===== config.mk =====
export PLATFORM = ihp-sg13g2
export DESIGN_NAME = digit_classifier_flat
export DESIGN_NICKNAME = d
export VERILOG_FILES = /design/src/rtl/digit_classifier_if.sv /design/src/rtl/digit_classifier.sv /design/src/flat_wrapper.sv
export SDC_FILE = /design/constraint.sdc
export NUM_CORES = 1
export LEC_CHECK = 0
export BUFFER_PORTS_ARGS = -buffer_cell sg13g2_buf_2
export CORE_MARGIN = 22
export CORE_UTILIZATION = 45
export CTS_BUF_LIST = sg13g2_buf_8
export DETAILED_ROUTE_END_ITERATION = 6
export PLACE_DENSITY = 0.76
export SETUP_SLACK_MARGIN = 0.02
export SLEW_MARGIN = 5
export SYNTH_ARGS = -nofsm -noshare
export SYNTH_HDL_FRONTEND = slang
export SYNTH_SLANG_ARGS = --single-unit
export TNS_END_PERCENT = 5

===== constraint.sdc =====
create_clock -name clk -period 1.9 [get_ports clk]
set_input_delay 0.095 -clock clk [delete_from_list [all_inputs] [get_ports clk]]
set_output_delay 0.095 -clock clk [all_outputs]
set_load 0.02 [all_outputs]

===== src/rtl/digit_classifier_if.sv =====
// Bundle between the image-reader stage, the external weight ROM and the digit classifier.
// The master side supplies the image and ROM data; the slave side is the classifier.
interface digit_classifier_if #(
  parameter int NUM_CLASSES = 10,
  parameter int W_WIDTH     = 4,
  parameter int ACC_WIDTH   = 12
);
  logic [195:0]                   image_data;
  logic                           image_ready;
  logic [7:0]                     w_addr;
  logic [NUM_CLASSES*W_WIDTH-1:0] w_data;
  logic                           busy;
  logic [3:0]                     digit;
  logic [ACC_WIDTH-1:0]           best_score;
  logic                           digit_valid;

  modport master (
    output image_data, image_ready, w_data,
    input  w_addr, busy, digit, best_score, digit_valid
  );

  modport slave (
    input  image_data, image_ready, w_data,
    output w_addr, busy, digit, best_score, digit_valid
  );
endinterface


===== src/rtl/digit_classifier.sv =====
// Linear 14x14 binary-image digit classifier: per-class weighted pixel sums streamed
// from a 1-cycle-latency weight ROM, followed by a sequential lowest-index argmax.
module digit_classifier #(
  parameter int NUM_CLASSES = 10,
  parameter int W_WIDTH     = 4,
  parameter int ACC_WIDTH   = 12
) (
  input logic               clk,
  input logic               reset_n,
  digit_classifier_if.slave bus
);

  localparam logic [7:0] LAST_C    = 8'd196;
  localparam logic [7:0] LAST_ADDR = 8'd195;
  localparam logic [3:0] LAST_IDX  = 4'(NUM_CLASSES - 1);

  typedef enum logic [1:0] {
    ST_IDLE   = 2'd0,
    ST_ACCUM  = 2'd1,
    ST_ARGMAX = 2'd2,
    ST_DONE   = 2'd3
  } state_t;

  state_t                        state_r, state_s;
  logic                          rdy_r;
  logic                          trig_s;
  logic [195:0]                  img_r;
  logic [7:0]                    cnt_r;
  logic [3:0]                    idx_r;
  logic [3:0]                    best_idx_r;
  logic signed [ACC_WIDTH-1:0]   best_r;
  logic signed [ACC_WIDTH-1:0]   acc_r  [NUM_CLASSES];
  logic signed [ACC_WIDTH-1:0]   wext_s [NUM_CLASSES];
  logic [7:0]                    pix_idx_s;
  logic                          pix_on_s;
  logic signed [ACC_WIDTH-1:0]   cand_s;
  logic signed [ACC_WIDTH-1:0]   nbest_s;
  logic [3:0]                    nidx_s;

  function automatic logic signed [ACC_WIDTH-1:0] sext_w(input logic [W_WIDTH-1:0] w);
    return {{(ACC_WIDTH-W_WIDTH){w[W_WIDTH-1]}}, w};
  endfunction

  assign trig_s = bus.image_ready & ~rdy_r;

  // Next-state logic for the capture / accumulate / argmax / report sequence.
  always_comb begin
    state_s = state_r;
    case (state_r)
      ST_IDLE:   if (trig_s) state_s = ST_ACCUM;  else state_s = ST_IDLE;
      ST_ACCUM:  if (cnt_r == LAST_C) state_s = ST_ARGMAX; else state_s = ST_ACCUM;
      ST_ARGMAX: if (idx_r == LAST_IDX) state_s = ST_DONE; else state_s = ST_ARGMAX;
      ST_DONE:   state_s = ST_IDLE;
      default:   state_s = ST_IDLE;
    endcase
  end

  // Datapath helpers: weight sign extension, current pixel and argmax candidate.
  always_comb begin
    for (int k = 0; k < NUM_CLASSES; k++) begin
      wext_s[k] = sext_w(bus.w_data[k*W_WIDTH +: W_WIDTH]);
    end
    // ROM data in cycle c belongs to pixel c-1, stored at img bit 196-c.
    if (cnt_r == 8'd0) begin
      pix_idx_s = 8'd0;
      pix_on_s  = 1'b0;
    end else begin
      pix_idx_s = 8'd196 - cnt_r;
      pix_on_s  = img_r[pix_idx_s];
    end
    cand_s  = acc_r[idx_r];
    nbest_s = best_r;
    nidx_s  = best_idx_r;
    if (idx_r == 4'd0) begin
      nbest_s = cand_s;
      nidx_s  = 4'd0;
    end else if (cand_s > best_r) begin
      nbest_s = cand_s;
      nidx_s  = idx_r;
    end else begin
      nbest_s = best_r;
      nidx_s  = best_idx_r;
    end
  end

  // State register.
  always_ff @(posedge clk or negedge reset_n) begin
    if (!reset_n) state_r <= ST_IDLE;
    else          state_r <= state_s;
  end

  // Capture, accumulation, argmax and registered result outputs.
  always_ff @(posedge clk or negedge reset_n) begin
    if (!reset_n) begin
      rdy_r           <= 1'b0;
      img_r           <= 196'd0;
      cnt_r           <= 8'd0;
      idx_r           <= 4'd0;
      best_idx_r      <= 4'd0;
      best_r          <= '0;
      bus.w_addr      <= 8'd0;
      bus.busy        <= 1'b0;
      bus.digit       <= 4'd0;
      bus.best_score  <= '0;
      bus.digit_valid <= 1'b0;
      for (int k = 0; k < NUM_CLASSES; k++) acc_r[k] <= '0;
    end else begin
      rdy_r <= bus.image_ready;
      case (state_r)
        ST_IDLE: begin
          if (trig_s) begin
            img_r      <= bus.image_data;
            cnt_r      <= 8'd0;
            idx_r      <= 4'd0;
            bus.w_addr <= 8'd0;
            bus.busy   <= 1'b1;
            for (int k = 0; k < NUM_CLASSES; k++) acc_r[k] <= '0;
          end
        end
        ST_ACCUM: begin
          cnt_r      <= cnt_r + 8'd1;
          bus.w_addr <= (cnt_r >= LAST_ADDR) ? LAST_ADDR : cnt_r + 8'd1;
          if (pix_on_s) begin
            for (int k = 0; k < NUM_CLASSES; k++) acc_r[k] <= acc_r[k] + wext_s[k];
          end
        end
        ST_ARGMAX: begin
          best_r     <= nbest_s;
          best_idx_r <= nidx_s;
          if (idx_r == LAST_IDX) begin
            idx_r           <= 4'd0;
            bus.digit       <= nidx_s;
            bus.best_score  <= nbest_s;
            bus.digit_valid <= 1'b1;
            bus.busy        <= 1'b0;
          end else begin
            idx_r <= idx_r + 4'd1;
          end
        end
        ST_DONE: begin
          bus.digit_valid <= 1'b0;
        end
        default: begin
          bus.digit_valid <= 1'b0;
          bus.busy        <= 1'b0;
        end
      endcase
    end
  end

endmodule

===== src/flat_wrapper.sv =====
// flat-port wrapper written by rule: the top's interface ports become plain ports
module digit_classifier_flat 
#(
  parameter int NUM_CLASSES = 10,
  parameter int W_WIDTH     = 4,
  parameter int ACC_WIDTH   = 12
)
  (clk, reset_n, bus_image_data, bus_image_ready, bus_w_data, bus_w_addr, bus_busy, bus_digit, bus_best_score, bus_digit_valid);
  digit_classifier_if #(.NUM_CLASSES(NUM_CLASSES), .W_WIDTH(W_WIDTH), .ACC_WIDTH(ACC_WIDTH)) bus_i ();
  input logic clk;
  input logic reset_n;
  input wire logic [$bits(bus_i.image_data)-1:0] bus_image_data;
  input wire logic [$bits(bus_i.image_ready)-1:0] bus_image_ready;
  input wire logic [$bits(bus_i.w_data)-1:0] bus_w_data;
  output wire logic [$bits(bus_i.w_addr)-1:0] bus_w_addr;
  output wire logic [$bits(bus_i.busy)-1:0] bus_busy;
  output wire logic [$bits(bus_i.digit)-1:0] bus_digit;
  output wire logic [$bits(bus_i.best_score)-1:0] bus_best_score;
  output wire logic [$bits(bus_i.digit_valid)-1:0] bus_digit_valid;
  assign bus_i.image_data = bus_image_data;
  assign bus_i.image_ready = bus_image_ready;
  assign bus_i.w_data = bus_w_data;
  assign bus_w_addr = bus_i.w_addr;
  assign bus_busy = bus_i.busy;
  assign bus_digit = bus_i.digit;
  assign bus_best_score = bus_i.best_score;
  assign bus_digit_valid = bus_i.digit_valid;
  digit_classifier #(.NUM_CLASSES(NUM_CLASSES), .W_WIDTH(W_WIDTH), .ACC_WIDTH(ACC_WIDTH)) u_core (.clk(clk), .reset_n(reset_n), .bus(bus_i));
endmodule

==> flow_summary_export.csv <==
group,metric,value,unit
outcome,status,"complete, but fails checks",
outcome,violations,"setup timing",
setup_path,arrival,2.48,ns
detailed_routing,wl_metal4,8590,um
power_and_ir_drop,sw_frac_of_total,25.0,%
sta,finalCritPeriodShare,120,%
detailed_routing,metal3WireLength,47800,um
sta,tightest_slew,0.416,ns
power_and_ir_drop,switchingPower,5.72,mW
synthesis,synth_cells,2287,
sta,drv_fanout,0,
detailed_routing,via_count,21041,
synthesis,syn_area_per_cell,18.0,um^2
detailed_routing,wl_metal2,54700,um
detailed_routing,wire_per_inst,36.8,um
global_route,grt_max_degree,9,
global_route,grt.busiest_layer,"Metal2",
global_route,grt_usage,11.7,%
finish,fin_util,55.8,%
global_route,grt_first_pass_wirelength,163000,um
die,die_w,346,um
synthesis,ys_ff_latch,373,
setup_path,critical_path_required,2.10,ns
global_route,use_metal2,28.8,%
clock_tree,clk_latency,0.32,ns
place,placedInstanceArea,45300,um^2
synthesis,yosysTopAreaCellShare,44.4,%
min_path,hp-class,"input port to register",
detailed_routing,wirelength,111000,um
finish,design_area,50300,um^2
synthesis,yosysTopAreaCell,"dfrbpq_1",
setup_path,worst-setup-path-type,"register to register",
sta,skew,0.0133,ns
sta,setup_viol,150,
finish,nets,3262,
place,globalplace.congestion,0.609,
finish,area_delta_synth_final,22.4,%
synthesis,syn-cell-area,41100,um^2
setup_path,cp-start-kind,"register",
power_and_ir_drop,p_seq_share,57.2,%
sta,maxSlewViolCount,0,
synthesis,yosysUniqueCellTypes,40,
detailed_routing,via_per_inst,6.96,
global_route,use_metal4,1.41,%
sta,fin_ws,-0.380,ns
place,dp_hpwl,77700,um
detailed_routing,ant_nets,0,
die,dieArea,120000,um^2
power_and_ir_drop,leakage,2920,nW
global_route,grt-ovfl-total,0,
die,core_area,90200,um^2
clock_tree,numCtsBuffers,56,
power_and_ir_drop,combPwrFrac,23.9,%
global_route,antenna_found_initial,0,
power_and_ir_drop,clockPowerShare,18.9,%
sta,rsz0062_at_grt,"yes",
die,start_util,45.6,%
synthesis,synth_area_leaders,"dfrbpq_1 44%, mux2_1 13%, mux4_1 5.6%",
detailed_routing,first_iter_violations,1655,
setup_path,cp_max_fo,8,
finish,fin_cells,3025,
sta,hold_viol_final,0,
die,die_h,346,um
finish,num_antenna_cells,0,
finish,layout-drive-gt1-share,16.8,%
job,drv_cap,0,
detailed_routing,route.detailed.drc,0,
synthesis,syn-num-nets,2526,
detailed_routing,drtPass1Iterations,4,
clock_tree,cts_buffer_depth,3,
power_and_ir_drop,p_int,17.1,mW
clock_tree,tritoncts,"built",
place,dp.cells,2760,
die,ios,265,
clock_tree,clock-root-buffer,"buf_8",
sta,period_needed,2.28,ns
sta,max_slew_margin,83.4,%
clock_tree,clkSlewWorstSetupHoldPaths,0.04,ns
die,n_tap_cell,0,
clock_tree,htreeDepth,3,
place,io_buffers,264,
global_route,grtUsagemetal3,17.8,%
die,rows,79,
synthesis,ys_seq_area_share,44.4,%
power_and_ir_drop,peakVddDrop,13.3,mV
global_route,first_global_vias,20782,
clock_tree,cts_sinks,373,
setup_path,cp-end-kind,"register",
synthesis,yosysWarningCount,1,
power_and_ir_drop,p_per_area,454,nW/um^2
sta,max_freq,439,MHz
layout make-up:
cell class	instances	area, um^2
fill	4481	39800
sequential	373	18300
clock inverter	3	16.3
inverter	107	590
multi-input combinational	1524	19300
timing repair buffer	961	10800
clock buffer	57	1340
state kept, by name, summed over array words and instances, names as in the netlist:
signal and count:
u_core.bus.w_addr 8, u_core.bus.digit 4, u_core.idx_r 4, u_core.rdy_r 1
u_core.acc_r 120, u_core.state_r 2, u_core.bus.best_score 12, u_core.bus.digit_valid 1
u_core.best_r 12, u_core.bus.busy 1, u_core.img_r 196, u_core.best_idx_r 4
u_core.cnt_r 8
metrics by stage:
step	setup TNS (ns)	power, mW	hold slack, ns	worst slack [ns]
after floorplan	-9.51	16.5	0.127	-0.156
after global placement	-32.95	17.8	0.194	-0.351
after detailed placement	-39.48	18.1	0.197	-0.375
after CTS	-34.80	22.5	0.0187	-0.322
after global routing	-61.02	23.6	0.0264	-0.507
final	-39.60	22.8	0.0575	-0.380
layer usage:
layer   share of wire [%]  up-vias
Metal5               0.20        -
Metal4                7.7       14
Metal2                 49    10099
Metal1                  -     9830
Metal3                 43     1098
power groups by stage:
| stage | Combinational, mW | Clock, mW | Sequential [mW] |
|---|---|---|---|
| 2_1_floorplan | 3.93 | 0 | 12.6 |
| 3_3_place_gp | 4.69 | 0 | 13.1 |
| 3_5_place_dp | 4.91 | 0 | 13.1 |
| 4_1_cts | 5.23 | 4.21 | 13.0 |
| 5_1_grt | 5.91 | 4.57 | 13.2 |
| 6_report | 5.45 | 4.32 | 13.1 |
worst max-delay path, cell delays in order, from the launching register on:
cell and delay, ns:
dfrbpq_2 0.21, o21ai_1 0.16, xnor2_1 0.16, buf_8 0.14
buf_16 0.09, mux4_1 0.20, nand2_2 0.06, a221oi_1 0.12
or3_2 0.13, a22oi_1 0.09, buf_8 0.12, buf_8 0.09
a221oi_1 0.36, xnor2_1 0.17, nor2_1 0.06
cells in the mapped netlist (all sizes together):
library cell,count
mux4,60
xor2,9
nor2b,23
o21ai,183
and4,10
a21oi,99
inv,107
and2,45
mux2,294
nor4,42
a221oi,15
buf,283
xnor2,59
or4,6
a22oi,36
nand2b,31
nand4,13
nand3,82
nand3b,25
a21o,103
nand2,141
or3,20
and3,25
nor3,70
dfrbpq,373
or2,32
nor2,101
path summary, 6_finish.rpt:
path,startpoint,to,depth (start not counted),slack [ns]
max,u_core.cnt_r[0],u_core.acc_r[11],14,-0.38
min,bus_w_data[36],u_core.acc_r[0],5,0.06
max reg2reg,u_core.cnt_r[0],u_core.acc_r[11],14,-0.38
min reg2reg,u_core.bus.best_score[5],u_core.bus.best_score[5],2,0.29
max in group asynchronous,reset_n,u_core.img_r[187],5,1.05
min in group asynchronous,reset_n,u_core.acc_r[24],2,0.16
layout by cell type (no fill, tap or decap), types with 4 or more instances in the layout:
cell	synthesis	final
and4_1	10	10
dfrbpq_2	0	4
nand2_1	141	136
dfrbpq_1	373	369
and2_1	45	43
buf_8	29	119
nor4_1	40	39
buf_2	41	323
and3_1	25	25
or3_1	19	19
dlygate4sd3_1	0	197
o21ai_1	183	183
buf_1	184	355
a21oi_2	4	7
nor3_1	68	66
buf_16	7	9
nor2_2	7	8
a221oi_1	15	15
xor2_1	9	9
a22oi_1	36	36
or2_1	32	32
nand2_2	0	5
xnor2_1	59	59
nor2_1	94	93
or4_1	6	6
buf_4	22	15
mux2_1	293	293
nand2b_1	30	29
a21oi_1	95	92
nand3_1	82	82
inv_2	4	4
inv_1	103	106
nand4_1	13	13
nor3_2	2	4
nand3b_1	25	25
mux4_1	60	60
a21o_1	103	103
nor2b_1	22	21
cells by family after synthesis:
kind of cell           count (synthesis)  synth area share [%]
multiplexers                         354                  18.5
AO/OA/AOI/OAI                        436                  10.9
flip-flops                           373                  44.4
XOR/XNOR                              68                  2.40
AND/OR/NAND/NOR                      666                  14.9
buffers and inverters                390                  8.80
timing repair:
item,4_1_cts,5_1_grt
hold buffers,197,0
resized for setup,32,36
endpoints found under the hold margin,197,0
setup buffers,1,7
endpoints found under the setup margin,150,151
pin swaps,15,32
No activity file was read; power rests on OpenSTA's default activity.
